$ cat src/rtl/sm_calc_pkg.sv
// sm_calc_pkg: shared widths, signed-magnitude field indices and FSM states for the calculator blocks
package sm_calc_pkg;
    localparam int MAG_W  = 2;
    localparam int RES_W  = 4;
    localparam int Q_SIGN = MAG_W;
    localparam int R_SIGN = RES_W;
    typedef enum logic [2:0] {
        IDLE = 3'd0,
        MUL0 = 3'd1,
        MUL1 = 3'd2,
        ADD  = 3'd3,
        DONE = 3'd4
    } state_t;
endpackage

$ cat src/rtl/sm_operand_check.sv
// sm_operand_check: flags (quotient, denominator, remainder) triples no truncating division can produce
// quotient/denominator: SM, sign at MSB; remainder: SM, sign at MSB; bad: triple rejected
module sm_operand_check
    import sm_calc_pkg::*;
(
    input  logic [MAG_W:0] quotient,
    input  logic [MAG_W:0] denominator,
    input  logic [RES_W:0] remainder,
    output logic           bad
);
    logic [MAG_W-1:0] d_mag;
    logic             sign_clash;
    always_comb begin
        d_mag      = denominator[MAG_W-1:0];
        // a zero quotient carries no sign information, so only nonzero quotients are sign-checked
        sign_clash = (quotient[MAG_W-1:0] != '0) &&
                     (quotient[Q_SIGN] != (remainder[R_SIGN] ^ denominator[Q_SIGN]));
        bad        = (d_mag == '0) || (remainder[RES_W-1:MAG_W] != '0) ||
                     (remainder[MAG_W-1:0] >= d_mag) || sign_clash;
    end
endmodule

$ cat src/rtl/sm_dividend_rebuild.sv
// sm_dividend_rebuild: rebuilds numerator = quotient*denominator + remainder by sequential shift-add
// in: clk, rst_n, start, quotient[2:0], denominator[2:0], remainder[4:0] (all SM, sign at MSB)
// out: busy, done (1-cycle pulse), numerator[4:0] (SM), invalid, zero
module sm_dividend_rebuild
    import sm_calc_pkg::*;
(
    input  logic           clk,
    input  logic           rst_n,
    input  logic           start,
    input  logic [MAG_W:0] quotient,
    input  logic [MAG_W:0] denominator,
    input  logic [RES_W:0] remainder,
    output logic           busy,
    output logic           done,
    output logic [RES_W:0] numerator,
    output logic           invalid,
    output logic           zero
);
    state_t           state;
    logic             bad;
    logic [MAG_W-1:0] q_mag;
    logic [MAG_W-1:0] d_mag;
    logic             r_sign;
    logic [RES_W-1:0] r_mag;
    logic [RES_W-1:0] acc;
    logic [RES_W-1:0] sum;

    sm_operand_check u_check (
        .quotient    (quotient),
        .denominator (denominator),
        .remainder   (remainder),
        .bad         (bad)
    );

    always_comb begin
        busy = state != IDLE;
        done = state == DONE;
        sum  = acc + r_mag;
    end

    always_ff @(posedge clk or negedge rst_n) begin
        if (!rst_n) begin
            state     <= IDLE;
            q_mag     <= '0;
            d_mag     <= '0;
            r_sign    <= 1'b0;
            r_mag     <= '0;
            acc       <= '0;
            numerator <= '0;
            invalid   <= 1'b0;
            zero      <= 1'b0;
        end else begin
            case (state)
                IDLE: if (start) begin
                    q_mag  <= quotient[MAG_W-1:0];
                    d_mag  <= denominator[MAG_W-1:0];
                    r_sign <= remainder[R_SIGN];
                    r_mag  <= remainder[RES_W-1:0];
                    // rejected triples skip the arithmetic and report straight away
                    if (bad) begin
                        numerator <= '0;
                        invalid   <= 1'b1;
                        zero      <= 1'b0;
                        state     <= DONE;
                    end else begin
                        state <= MUL0;
                    end
                end
                MUL0: begin
                    acc   <= q_mag[0] ? RES_W'(d_mag) : '0;
                    state <= MUL1;
                end
                MUL1: begin
                    acc   <= acc + (q_mag[1] ? RES_W'({d_mag, 1'b0}) : '0);
                    state <= ADD;
                end
                ADD: begin
                    // sign follows the remainder, but a zero magnitude is always reported as +0
                    numerator <= {r_sign && (sum != '0), sum};
                    invalid   <= 1'b0;
                    zero      <= sum == '0;
                    state     <= DONE;
                end
                default: state <= IDLE;
            endcase
        end
    end
endmodule

$ cat config.mk
export PLATFORM = asap7
export DESIGN_NAME = sm_dividend_rebuild
export DESIGN_NICKNAME = d
export VERILOG_FILES = /design/src/rtl/sm_calc_pkg.sv /design/src/rtl/sm_operand_check.sv /design/src/rtl/sm_dividend_rebuild.sv
export SDC_FILE = /design/constraint.sdc
export NUM_CORES = 1
export LEC_CHECK = 0
export BUFFER_PORTS_ARGS = -buffer_cell BUFx2_ASAP7_75t_R
export CORE_UTILIZATION = 53
export CORNER = TC
export CTS_CLUSTER_DIAMETER = 15
export DETAILED_ROUTE_END_ITERATION = 8
export HOLD_SLACK_MARGIN = 3.0
export PLACE_DENSITY = 0.77
export SYNTH_ARGS = -nofsm -noshare
export SYNTH_HDL_FRONTEND = slang
export SYNTH_SLANG_ARGS = --single-unit
export TNS_END_PERCENT = 10
$ cat constraint.sdc
# times in ps, capacitances in fF
create_clock -name clk -period 380 [get_ports clk]
set_clock_uncertainty 10 [all_clocks]
set_input_delay 19 -clock clk [delete_from_list [all_inputs] [get_ports clk]]
set_output_delay 19 -clock clk [all_outputs]
set_load 1 [all_outputs]
* After elaboration in Yosys (flattened, before gate mapping)
Index checks and enable logic that the tools add are counted.
** Word-level totals
- Register bits :: 23
- Bits of input ports :: 14
- Output and inout bits :: 9
- Word-level logic and storage cells :: 51
** Operators by class
- Add/sub/neg operators :: 2
- Order comparisons :: 1
- Equal/unequal tests :: 7
- Mux-type cells :: 15
- Bitwise gates (word level) :: 1
- Reduce and logical (&&, ||, !) cells :: 16
** Operator list (number)
- $pmux W3 S4 :: 1
- $mux W5 :: 2
- $pmux W5 S2 :: 1
- $mux W3 :: 3
- $pmux W4 S2 :: 1
- $reduce_bool A2 Y1 :: 4
- $eq A3 B2 Y1 const B :: 2
- $add A4 B3 Y4 :: 1
- $add A4 B4 Y4 :: 1
- $logic_not A4 Y1 :: 1
- $mux W1 :: 4
- $ne A2 B2 Y1 const B :: 2
- $pmux W1 S2 :: 2
- $reduce_bool A4 Y1 :: 1
- $eq A3 B1 Y1 const B :: 1
- $eq A3 B3 Y1 const B :: 1
- $logic_not A3 Y1 :: 1
- $logic_or A1 B1 Y1 :: 3
- $reduce_and A3 Y1 :: 1
- $reduce_bool A3 Y1 :: 1
- $ge A2 B2 Y1 :: 1
- $logic_and A1 B1 Y1 :: 2
- $logic_not A2 Y1 :: 1
- $mux W2 :: 1
- other kinds (3) :: 3

* Logic depth before layout (Yosys ltp)
Gate-level depths: netlist of run 1.
- Word-level depth :: 7
- Depth in mapped cells :: 7
- Gate-level depth less buffers :: 7

* By module
From an unflattened synthesis of run 1, not the netlist that was laid out.
** Second synthesis, totals
- Cells, all modules :: 134
- Area, all modules :: 19.377 sq um
** By module, submodules not included
- sm_dividend_rebuild :: times used 1, cells each 125, area each 18.283 sq um, seq. area each 8.719 sq um
- sm_operand_check :: times used 1, cells each 9, area each 1.094 sq um, seq. area each 0.000 sq um

* Worst setup path before layout of run 1
OpenSTA, ideal clock, no wires.
- Path kind :: reg2reg
- Start point :: register r_mag[0]
- End point :: register zero
- Setup time :: 27.6 ps
- Arrival time :: 237.7 ps
- Required time :: 342.4 ps
- Slack :: 104.7 ps
- Cell stages (with the launch flop) :: 8
- Buffers on the path :: 0
- Clock period less this slack :: 275.3 ps
- Path through :: DFFASRHQNx1 NOR2x1 FAx1 XNOR2x2 XNOR2x2 AND3x1 NAND2x1 OAI22x1
** On the way
- Longest elaborated chain between the ends :: 3
** Ends and longest elaborated chain
- start: declaration :: RTL line sm_dividend_rebuild.sv:24 : logic [RES_W-1:0] r_mag;
- start signal: assignment :: RTL line sm_dividend_rebuild.sv:58 : r_mag <= remainder[RES_W-1:0];
- $add A4 B4 Y4 :: RTL line sm_dividend_rebuild.sv:38 : sum = acc + r_mag;
- $logic_not A4 Y1 :: RTL line sm_dividend_rebuild.sv:81 : zero <= sum == '0;
- $pmux W1 S2 :: RTL line sm_dividend_rebuild.sv:53 : case (state)
- end signal: assignment :: RTL line sm_dividend_rebuild.sv:51 : zero <= 1'b0;
- end signal: assignment :: RTL line sm_dividend_rebuild.sv:63 : zero <= 1'b0;
- end signal: assignment :: RTL line sm_dividend_rebuild.sv:81
- end: declaration :: RTL line sm_dividend_rebuild.sv:17 : output logic zero
No other way between the ends.
A chain may end at the register's enable or synchronous reset.

* Worst setup path after layout of run 1
- Start point :: register state[2]
- End point :: register invalid
** On the way
- Longest elaborated chain between the ends :: 3
- Elaborated cells between the ends (all ways) :: 7
- Those cells by class :: eq/ne: 3; mux: 1; reduce/logical: 3
** Ends and longest elaborated chain
- start: declaration :: RTL line sm_dividend_rebuild.sv:19 : state_t state;
- start signal: assignment :: RTL line sm_dividend_rebuild.sv:43 : state <= IDLE;
- start signal: assignment :: RTL line sm_dividend_rebuild.sv:64 : state <= DONE;
- start signal: assignment :: RTL line sm_dividend_rebuild.sv:66 : state <= MUL0;
- $eq A3 B2 Y1 / $logic_not A3 Y1 (equally long branches) :: RTL line sm_dividend_rebuild.sv:53
- $reduce_bool A2 Y1 (no line) / $ne A2 B2 Y1 (equally long branches)
- $reduce_and A3 Y1 (no line)
- end signal: assignment :: RTL line sm_dividend_rebuild.sv:50 : invalid <= 1'b0;
- end signal: assignment :: RTL line sm_dividend_rebuild.sv:62 : invalid <= 1'b1;
- end signal: assignment :: RTL line sm_dividend_rebuild.sv:80 : invalid <= 1'b0;
- end: declaration :: RTL line sm_dividend_rebuild.sv:16 : output logic invalid,
Parallel ways exist; a longest one is shown, timed or not.

==> results of run 1 <==
[tightest hold or removal path: cells and delay by family]
kind | cells | cell delay (ps)
buffers and inverters | 3 | 50
AO/OA/AOI/OAI | 1 | 20
[cell type report]
class / count / area (um^2) / share of cell area
multi-input combinational: 71 / 8.21 / 0.346
timing repair buffer: 45 / 3.28 / 0.138
tap: 42 / 1.22 / 0.0516
inverter: 21 / 0.991 / 0.0418
clock buffer: 4 / 0.292 / 0.0123
tie: 23 / 1.01 / 0.0424
sequential: 23 / 8.72 / 0.368
[path summary, 6_finish.rpt]
| path | start | end | slack, ps |
|---|---|---|---|
| worst min-delay path | denominator[0] | d_mag[0] | 7 |
| worst max-delay path | state[2] | invalid | 87 |
| worst max register to register | state[2] | invalid | 87 |
| min in group asynchronous | rst_n | q_mag[1] | 15 |
| max in group asynchronous | rst_n | r_mag[2] | 318 |
| worst min register to register | numerator[0] | numerator[0] | 45 |
[power groups by stage]
stage               sequential, mW  clock, mW  combinational (mW)
finish                       0.129     0.0322               0.160
global route                 0.131     0.0338               0.168
CTS                          0.129     0.0322               0.160
detailed placement           0.131          0               0.156
global placement             0.130          0               0.154
floorplan                    0.123          0               0.146
[metrics by stage]
stage,hold WS [ps],cells
3_5_place_dp,27.9,202
3_3_place_gp,27.7,202
4_1_cts,7.87,229
6_report,7.41,229
5_1_grt,6.42,229
2_1_floorplan,-12.2,142
[cells in the mapped netlist]
cell type / n / area, um^2
OAI22x1: 6 / 0.875
XNOR2x2: 4 / 0.642
AO21x2: 1 / 0.102
INVx6: 1 / 0.117
OA221x2: 1 / 0.233
AO21x1: 11 / 0.962
OAI21x1: 2 / 0.233
FAx1: 2 / 0.408
OA211x2: 2 / 0.233
BUFx6f: 2 / 0.292
OR3x1: 4 / 0.350
OR2x2: 1 / 0.0875
TIEHIx1: 1 / 0.0437
DFFASRHQNx1: 23 / 8.72
AOI211x1: 1 / 0.175
INVx1: 20 / 0.875
BUFx2: 2 / 0.146
AND3x1: 3 / 0.262
AOI21x1: 1 / 0.117
NOR2x1: 17 / 1.49
OA222x2: 1 / 0.175
OA21x2: 1 / 0.102
NAND3x2: 1 / 0.292
XOR2x2: 3 / 0.481
NOR2x2: 1 / 0.146
AND2x2: 2 / 0.175
XNOR2x1: 1 / 0.175
NAND2x1: 3 / 0.262
AO32x1: 2 / 0.233
[routing by layer]
metal / global-route usage / vias up / wire length (um) / part of all wire
M7: 0 / - / 0 / 0
M6: 0 / 0 / 0 / 0
M5: 0.0216 / 0 / 7 / 0.022
M4: 0.0257 / 7 / 23 / 0.072
M3: 0.158 / 53 / 168 / 0.53
M2: 0.143 / 674 / 118 / 0.37
M1: - / 492 / - / -
[registers in the layout (all words and copies together), names as in the netlist]
signal / cells
invalid: 1
r_mag: 4
zero: 1
state: 3
r_sign: 1
acc: 4
q_mag: 2
numerator: 5
d_mag: 2
[cell families after synthesis]
kind of cell             Yosys count
buffers and inverters             25
XOR/XNOR                           8
adder cells (fa/ha/maj)            2
AND/OR/NAND/NOR                   32
AO/OA/AOI/OAI                     29
flip-flops                        23
other                              1
[layout by cell type, fill, tap and decap left out, types with 3 or more instances in the layout]
master / instances
XNOR2x2: 4
BUFx2: 49
XOR2x2: 3
TIEHIx1: 23
INVx1: 20
OR3x1: 4
AO21x1: 11
NOR2x1: 17
AND3x1: 3
DFFASRHQNx1: 23
OAI22x1: 6
NAND2x1: 3
==> run metrics, run 1 <==
layout net count=204; CTS tree=built; vias per cell=5.35; FMAX=3.41 GHz; post-route ant nets=0; clock root buffer=BUFx2; simple-gate portion of the synthesized area=0.166; worst setup margin=87.0 ps; RePlAce Congestion=0.490; CP Cell Sequence=INVx1 -> OR3x1 -> AO21x1 -> AO21x2 -> INVx6 -> OA21x2; Worst R2R Path Depth=6; Port-buffer cells=22; Die X=7.89 um; Worst-Margin Slew=101 ps; First DRT Iteration DRCs=7; Overflow after GRT=0; share of post-route cells with drive strength above 1=0.364; CP Buf/Inv Count=2; per-cell routed wire length=1.39 um; Final Cycle Share=0.771; Mapped Area=18.4 um^2; yosys warns=1; status=completed; Hold Path Depth=4; Gate power share=0.499; main combinational cell family by area after synthesis=compound AO/OA/AOI/OAI gates; clk buf depth=2; Mapped Avg Cell Area=0.153 um^2; Slowest-stage cell, CP=DFFASRHQNx1; hold_buf cts=23; Area growth syn-to-layout=28.9%; adder-cell share of the synthesized area=0.0222; pin count of the biggest net entering global routing=24; pre-CTS setup slack=91.3 ps; RSZ-0062 raised after global routing=no; TritonCTS buffer count=3; PwrDens=13500 mW/mm^2; total track usage=0.0714; final instance area=23.7 um^2; Area after DPL=21.8 um^2; Worst-path clk slew=39 ps; Crit Path Class=reg2reg; post-synthesis cell count=120; Flop pwr share=0.401; fin. max-slew vios=0; WP data required=408 ps; post-DP HPWL=236 um; max incr delay on CP=88 ps; share of the yosys chip area belonging to registers=0.474; # resized after CTS=0; CP max FO=9; vias in the first global route=1243; Site Rows=21; Clock power frac=0.100; Via Count=1226; Hold Path Class=in2reg; CTS sink count=23; Initial Util=0.556; FILL cells=159; Setup Buffers After CTS=0; Leak Pwr=14.9 nW; drt total wl=318 um; compound-gate portion of the synthesized area=0.187; Sw Share=0.430; setup tns final=0 ps; Crit. path cell count=6; antenna cells=0; DRC violation count after routing=0; Netlist cell types=29; Slew Limit Headroom=0.685; Final setup viols=0; Period minus WS final=293 ps; crit-path leading delay family=compound AO/OA/AOI/OAI gates; Pre-antenna DRT Iters=3; XOR/XNOR Fraction of Synth Area=0.0705; Synth Register Bits=23; Peak VDD IR=7220 uV; Core Area=33.1 um^2; CP Capture Type=register; Sw Pwr=138 uW; Fin. Hold Viols=0; Util after Layout=0.717; Die Ht=7.89 um; worst-skew pair later-pin latency=49 ps; total power draw=321 uW; first-pass GRT wire length=552 um; Max Cap Viol=0; area of the die=62.3 um^2; Top-Level Pins=23; Cell Int Power=183 uW; H-tree depth=1; Startpoint Class=register; WP data arrival=321 ps
Note: power is estimated with default switching activity, not from simulation.
==> run 2, diff against run 1 <==
--- a/config.mk
+++ b/config.mk
@@ -6,7 +6,7 @@
 export NUM_CORES = 1
 export LEC_CHECK = 0
 export BUFFER_PORTS_ARGS = -buffer_cell BUFx2_ASAP7_75t_R
-export CORE_UTILIZATION = 53
+export CORE_UTILIZATION = 51
 export CORNER = TC
 export CTS_CLUSTER_DIAMETER = 15
 export DETAILED_ROUTE_END_ITERATION = 8
==> constraint.sdc (replaced) <==
# times in ps, capacitances in fF
create_clock -name clk -period 250 [get_ports clk]
set_clock_uncertainty 10 [all_clocks]
set_input_delay 12.5 -clock clk [delete_from_list [all_inputs] [get_ports clk]]
set_output_delay 12.5 -clock clk [all_outputs]
set_load 1 [all_outputs]
==> run metrics, run 2 (synthesis results as in run 1) <==
CTS sink count=23 (unchanged); Startpoint Class=register; First DRT Iteration DRCs=9 (+2); antenna cells=0 (unchanged); DRC violation count after routing=0 (unchanged); vias in the first global route=1318 (+6.0%); clk buf depth=2 (unchanged); commonest non-fill, non-tap cell in the layout=BUFx2; Worst-Margin Slew=97.9 ps (-2.73 ps); Setup Buffers After CTS=0 (unchanged); Overflow after GRT=0 (unchanged); CP Buf/Inv Count=1 (-1); non-filler cells, final=256 (+12%); Final setup viols=5 (+5); Initial Util=0.546 (-0.0101); Area after DPL=23.3 um^2 (+7.2%); WP data required=277 ps (-131 ps); FF/Latch Area=8.72 um^2 (unchanged); per-cell routed wire length=1.30 um (-6.3%); final instance area=26.1 um^2 (+10%); Port-buffer cells=22 (unchanged); Fin. Hold Viols=0 (unchanged); status=complete, but fails checks; worst-skew pair later-pin latency=49 ps (about the same); WL M2=122 um (+3.4%); share of post-route cells with drive strength above 1=0.449 (+0.0850); Crit Path Class=reg2reg; layout net count=231 (+13%); Period minus WS final=268 ps (-25.3 ps); Final Cycle Share=1.07 (+0.300); CP Capture Type=register; first-pass GRT wire length=558 um (+1.1%); worst setup margin=-17.7 ps (-105 ps); drt total wl=333 um (+4.7%); Via Count=1370 (+12%); Top reg by flops=numerator; area of the die=64.1 um^2 (+2.9%); violated checks=negative setup slack; Pre-antenna DRT Iters=2 (-1); Worst-path clk slew=39 ps (about the same); Inst Count DP=220 (+8.9%); Multi-input gate area=8.22 um^2 (+0.18%); Die Ht=8.01 um (+1.4%); RSZ-0062 raised after global routing=yes; fin. max-slew vios=0 (unchanged); Core Area=33.7 um^2 (+1.9%); max incr delay on CP=68 ps (-20 ps); post-route ant nets=0 (unchanged); clock root buffer=BUFx2; crit-path leading delay family=XOR/XNOR gates; post-DP HPWL=248 um (+5.3%); RePlAce Congestion=0.497 (+1.3%); pre-CTS setup slack=-17.5 ps (-109 ps); Slowest-stage cell, CP=DFFASRHQNx1; Hold Path Class=in2async; Site Rows=21 (unchanged); total track usage=0.0666 (-0.00478); Max Cap Viol=0 (unchanged); M3 WL post-DR=173 um (+3.0%); pin count of the biggest net entering global routing=24 (unchanged); FILL cells=160 (+0.63%); Slew Limit Headroom=0.694 (+0.00854); WL M4=30 um (+30%); Leak Pwr=18.2 nW (+22%); CP Cell Sequence=INVx1 -> FAx1 -> XNOR2x2 -> XNOR2x2 -> AND3x1 -> NAND2x1 -> AO32x1; CP max FO=2 (-7); WP data arrival=294 ps (-26 ps); most frequent cells in the layout=BUFx2, DFFASRHQNx1, TIEHIx1; TritonCTS buffer count=3 (unchanged); Area growth syn-to-layout=41.8%; Largest regs=numerator (5), acc (4), r_mag (4); FMAX=3.74 GHz (+9.5%); Top cell by count, worst path=XNOR2x2; PwrDens=21900 mW/mm^2 (+61%); vias per cell=5.35 (about the same); Die X=8.01 um (+1.4%); CTS tree=built; total power draw=571 uW (+78%); Peak VDD IR=6160 uV (-15%); max FFs per register=5 (unchanged); Util after Layout=0.775 (+0.0575); H-tree depth=1 (unchanged); Top-Level Pins=23 (unchanged)
-- run 2: cell types whose count changed in the layout (fill, tap and decap cells not counted) --
cell	before	now
BUFx3	0	18
AND3x1	3	2
BUFx10	0	1
AND3x2	0	1
BUFx2	49	57
-- run 2: worst paths after layout --
kind	startpoint	end	slack (ps)	cells past startpoint
worst max-delay path	acc[1]	numerator[4]	-18	7
worst min-delay path	rst_n	state[0]	5	4
worst max register to register	acc[1]	numerator[4]	-18	7
worst min register to register	numerator[0]	numerator[0]	45	1
max in group asynchronous	rst_n	numerator[0]	196	4
min in group clk	start	state[0]	9	5
-- run 2: layout make-up --
type / count / share of cell area
tie cells: 23 / 0.0385
clock buffers: 4 / 0.0162
inverters: 21 / 0.0380
flip-flops and latches: 23 / 0.334
multi-input cells: 71 / 0.315
well taps: 42 / 0.0469
repair buffers: 72 / 0.211
-- run 2: what timing repair did --
item                                   CTS  global route
resized for setup                        0             1
hold buffers                            30             2
pin swaps                                2             0
endpoints found under the hold margin   33             2
setup endpoints to repair                5             7
-- run 2: per-layer routing --
layer	vias up	GRT usage	share of wire
M7	-	0	0
M6	0	0	0
M5	0	0.0204	0.021
M4	10	0.0270	0.090
M3	67	0.145	0.52
M2	746	0.132	0.37
M1	547	-	-
-- run 2: worst reg2reg max path, stage delays in order (launching register included) --
cell,delay [ps]
DFFASRHQNx1,68
INVx1,23
FAx1,25
XNOR2x2,34
XNOR2x2,36
AND3x1,19
NAND2x1,14
AO32x1,25
-- run 2: where the power goes --
part           internal, mW  switching (mW)  total [mW]
Combinational         0.176           0.156       0.331
Clock                0.0292          0.0330      0.0622
Sequential            0.142          0.0349       0.177
Total                 0.347           0.224       0.571
-- run 2: stage by stage --
stage | TNS (ps) | hold WS (ps)
after global placement | -29.1 | 20.7
after global routing | -88.3 | 8.00
after CTS | -54.9 | 3.02
after detailed placement | -43.3 | 21.2
after floorplan | -62.7 | -18.7
final | -53.3 | 4.66
==> run 3, diff against run 2 <==
--- a/config.mk
+++ b/config.mk
@@ -14,5 +14,7 @@
 export PLACE_DENSITY = 0.77
 export SYNTH_ARGS = -nofsm -noshare
 export SYNTH_HDL_FRONTEND = slang
+export SYNTH_HIERARCHICAL = 1
+export SYNTH_MINIMUM_KEEP_SIZE = 0
 export SYNTH_SLANG_ARGS = --single-unit
 export TNS_END_PERCENT = 10
==> run metrics, run 3 <==
Hold Path Depth=4; violated checks=negative setup slack; vias in the first global route=1496 (+14%); TritonCTS buffer count=3 (unchanged); Worst R2R Path Depth=6 (-1); Util after Layout=0.717 (-0.0581); post-synthesis cell count=134 (+12%); Worst-path clk slew=39 ps (about the same); PwrDens=24400 mW/mm^2 (+12%); Hold Path Class=in2reg; Top reg by flops=numerator; total track usage=0.0703 (+0.00373); ys flop type=DFFASRHQNx1; Slowest-stage cell, CP=DFFASRHQNx1; Largest regs=numerator (5), acc (4), r_mag (4); Peak VDD IR=6760 uV (+9.8%); Top cell by count, worst path=XNOR2x2; Period minus WS final=261 ps (-6.80 ps); M4 Usage GRT=0.0254 (-0.00164); minimum setup slack among reg-to-reg paths=-11 ps (+7 ps); vias per cell=5.56 (+4.0%); Die X=8.16 um (+2.0%); Core Area=36.2 um^2 (+7.6%); Final setup viols=3 (-2); Netlist cell types=31 (+6.9%); H-tree depth=1 (unchanged); top post-synthesis cells by area=DFFASRHQNx1, AO21x1, NOR2x1; CP Capture Type=register; pin count of the biggest net entering global routing=24 (unchanged); commonest non-fill, non-tap cell in the layout=BUFx2; CTS sink count=23 (unchanged); Mapped Avg Cell Area=0.145 um^2 (-5.7%); Top-Level Pins=23 (unchanged); antenna cells=0 (unchanged); r2r startpoint=acc[0]; Crit Path Class=reg2reg; crit-path leading delay family=XOR/XNOR gates; Slew Limit Headroom=0.676 (-0.0177); per-cell routed wire length=1.37 um (+5.6%); Worst Hold Launch=remainder[4]; clk buf depth=2 (unchanged); Fin. Hold Viols=0 (unchanged); post-route ant nets=0 (unchanged); CP Buf/Inv Count=0 (-1); Synth Register Bits=23 (unchanged); status=complete, but fails checks; FMAX=3.83 GHz (+2.6%); share of the synthesized area in the top cell type=0.450 (-0.0239); CP Cell Sequence=OR2x2 -> FAx1 -> XNOR2x2 -> XNOR2x2 -> AND3x1 -> AO21x1; drt total wl=360 um (+8.1%); Max Cap Viol=0 (unchanged); WL M4=25 um (-17%); WP data arrival=288 ps (-6 ps); Overflow after GRT=0 (unchanged); total power draw=635 uW (+11%); gr busiest metal=M3; FILL cells=194 (+21%); M3 GRT Util=0.165 (+0.0198); Worst-Margin Slew=104 ps (+5.65 ps); Crit. path cell count=6 (-1); Startpoint Class=register; Initial Util=0.535 (-0.0117); layout net count=235 (+1.7%); yosys warns=33 (+32); WL M2=114 um (-6.6%); most frequent cells in the layout=BUFx2, INVx1, DFFASRHQNx1, TIEHIx1, AO21x1; post-DP HPWL=264 um (+6.2%); Mapped Area=19.4 um^2 (+5.3%); max FFs per register=5 (unchanged); Final Cycle Share=1.04 (-0.0272); area of the die=66.6 um^2 (+4.0%); Area growth syn-to-layout=34.1%; RePlAce Congestion=0.488 (-1.8%); Post-synth top cells=DFFASRHQNx1, INVx1, AO21x1; max incr delay on CP=69 ps (about the same); RR Endpoint=zero; CTS tree=built; Site Rows=22 (+4.8%); GRT M2 Usage=0.126 (-0.00595); share of the yosys chip area belonging to registers=0.450 (-0.0239); CP max FO=3 (+1); Port-buffer cells=22 (unchanged); M3 WL post-DR=206 um (+19%); RSZ-0062 raised after global routing=yes; setup tns final=-24.1 ps (+29.3 ps); Die Ht=8.16 um (+2.0%); Via Count=1458 (+6.4%); worst-skew pair later-pin latency=49 ps (about the same); First DRT Iteration DRCs=26 (+17); Leak Pwr=17.7 nW (-2.5%); DRC violation count after routing=0 (unchanged); ys async rst share=1.00 (unchanged); first-pass GRT wire length=610 um (+9.3%); clock root buffer=BUFx2; worst setup margin=-10.9 ps (+6.80 ps); fin. max-slew vios=0 (unchanged); share of post-route cells with drive strength above 1=0.399 (-0.0495); Pre-antenna DRT Iters=4 (+2); leading area contributor after synthesis=DFFASRHQNx1; WP data required=277 ps (about the same); Worst Hold End=r_sign
-- run 3: cell count changes after synthesis, moves of 4 or more --
| cell | before | now |
|---|---|---|
| AND3x1 | 3 | 7 |
| AO21x1 | 11 | 17 |
| OAI22x1 | 6 | 2 |
| OR2x2 | 1 | 5 |
-- run 3: layer usage --
metal | up-vias | share of wire
M4 | 13 | 0.069
M2 | 814 | 0.32
M5 | 0 | 0.039
M7 | - | 0
M1 | 575 | -
M3 | 56 | 0.57
M6 | 0 | 0
-- run 3: timing repair --
action / CTS / global route
setup buffers: 1 / 0
hold buffers: 29 / 2
resized for setup: 0 / 0
pin swaps: 2 / 0
setup endpoints to repair: 5 / 6
hold endpoints to repair: 33 / 2
gates cloned: 0 / 0
-- run 3: worst max path at each step --
stage	start	end
after floorplan	r_mag[0]	zero
after detailed placement	acc[0]	zero
final	acc[0]	zero
after global placement	r_mag[0]	zero
after global routing	acc[0]	zero
after CTS	acc[0]	zero
-- run 3: layout make-up --
type                    instances  area, um^2  area share
clock buffers                   4       0.292      0.0112
repair buffers                 63        4.74       0.182
inverters                      23        1.01      0.0387
well taps                      44        1.28      0.0494
flip-flops and latches         23        8.72       0.336
multi-input cells              82        8.94       0.344
tie cells                      23        1.01      0.0387
-- run 3: cell families after synthesis --
logic type,after synthesis,synth area share
AND/OR/NAND/NOR,43,0.207
AO/OA/AOI/OAI,29,0.166
buffers and inverters,28,0.0865
flip-flops,23,0.450
XOR/XNOR,8,0.0677
adder cells (fa/ha/maj),2,0.0211
other,1,0.00226
-- run 3: stage by stage --
stage | cells | instance area, um^2 | hold slack, ps | worst slack [ps]
after floorplan | 156 | 20.3 | -18.7 | -17.5
after global placement | 226 | 23.3 | 21.0 | -0.631
after detailed placement | 226 | 23.3 | 21.9 | -9.27
after CTS | 260 | 25.8 | 3.09 | -10.2
after global routing | 262 | 26.0 | 3.66 | -15.7
final | 262 | 26.0 | 3.95 | -10.9
-- run 3: worst min-delay path, cell delays in order --
cell and delay (ps):
BUFx2 15, BUFx2 20, BUFx2 18, AO21x1 19
-- run 3: where the power goes --
part           leakage, nW  internal, mW  switching, mW  total, mW
registers             3.68         0.168         0.0502      0.218
clock network        0.273        0.0164         0.0328     0.0491
logic                 13.8         0.197          0.171      0.368
total                 17.7         0.381          0.254      0.635
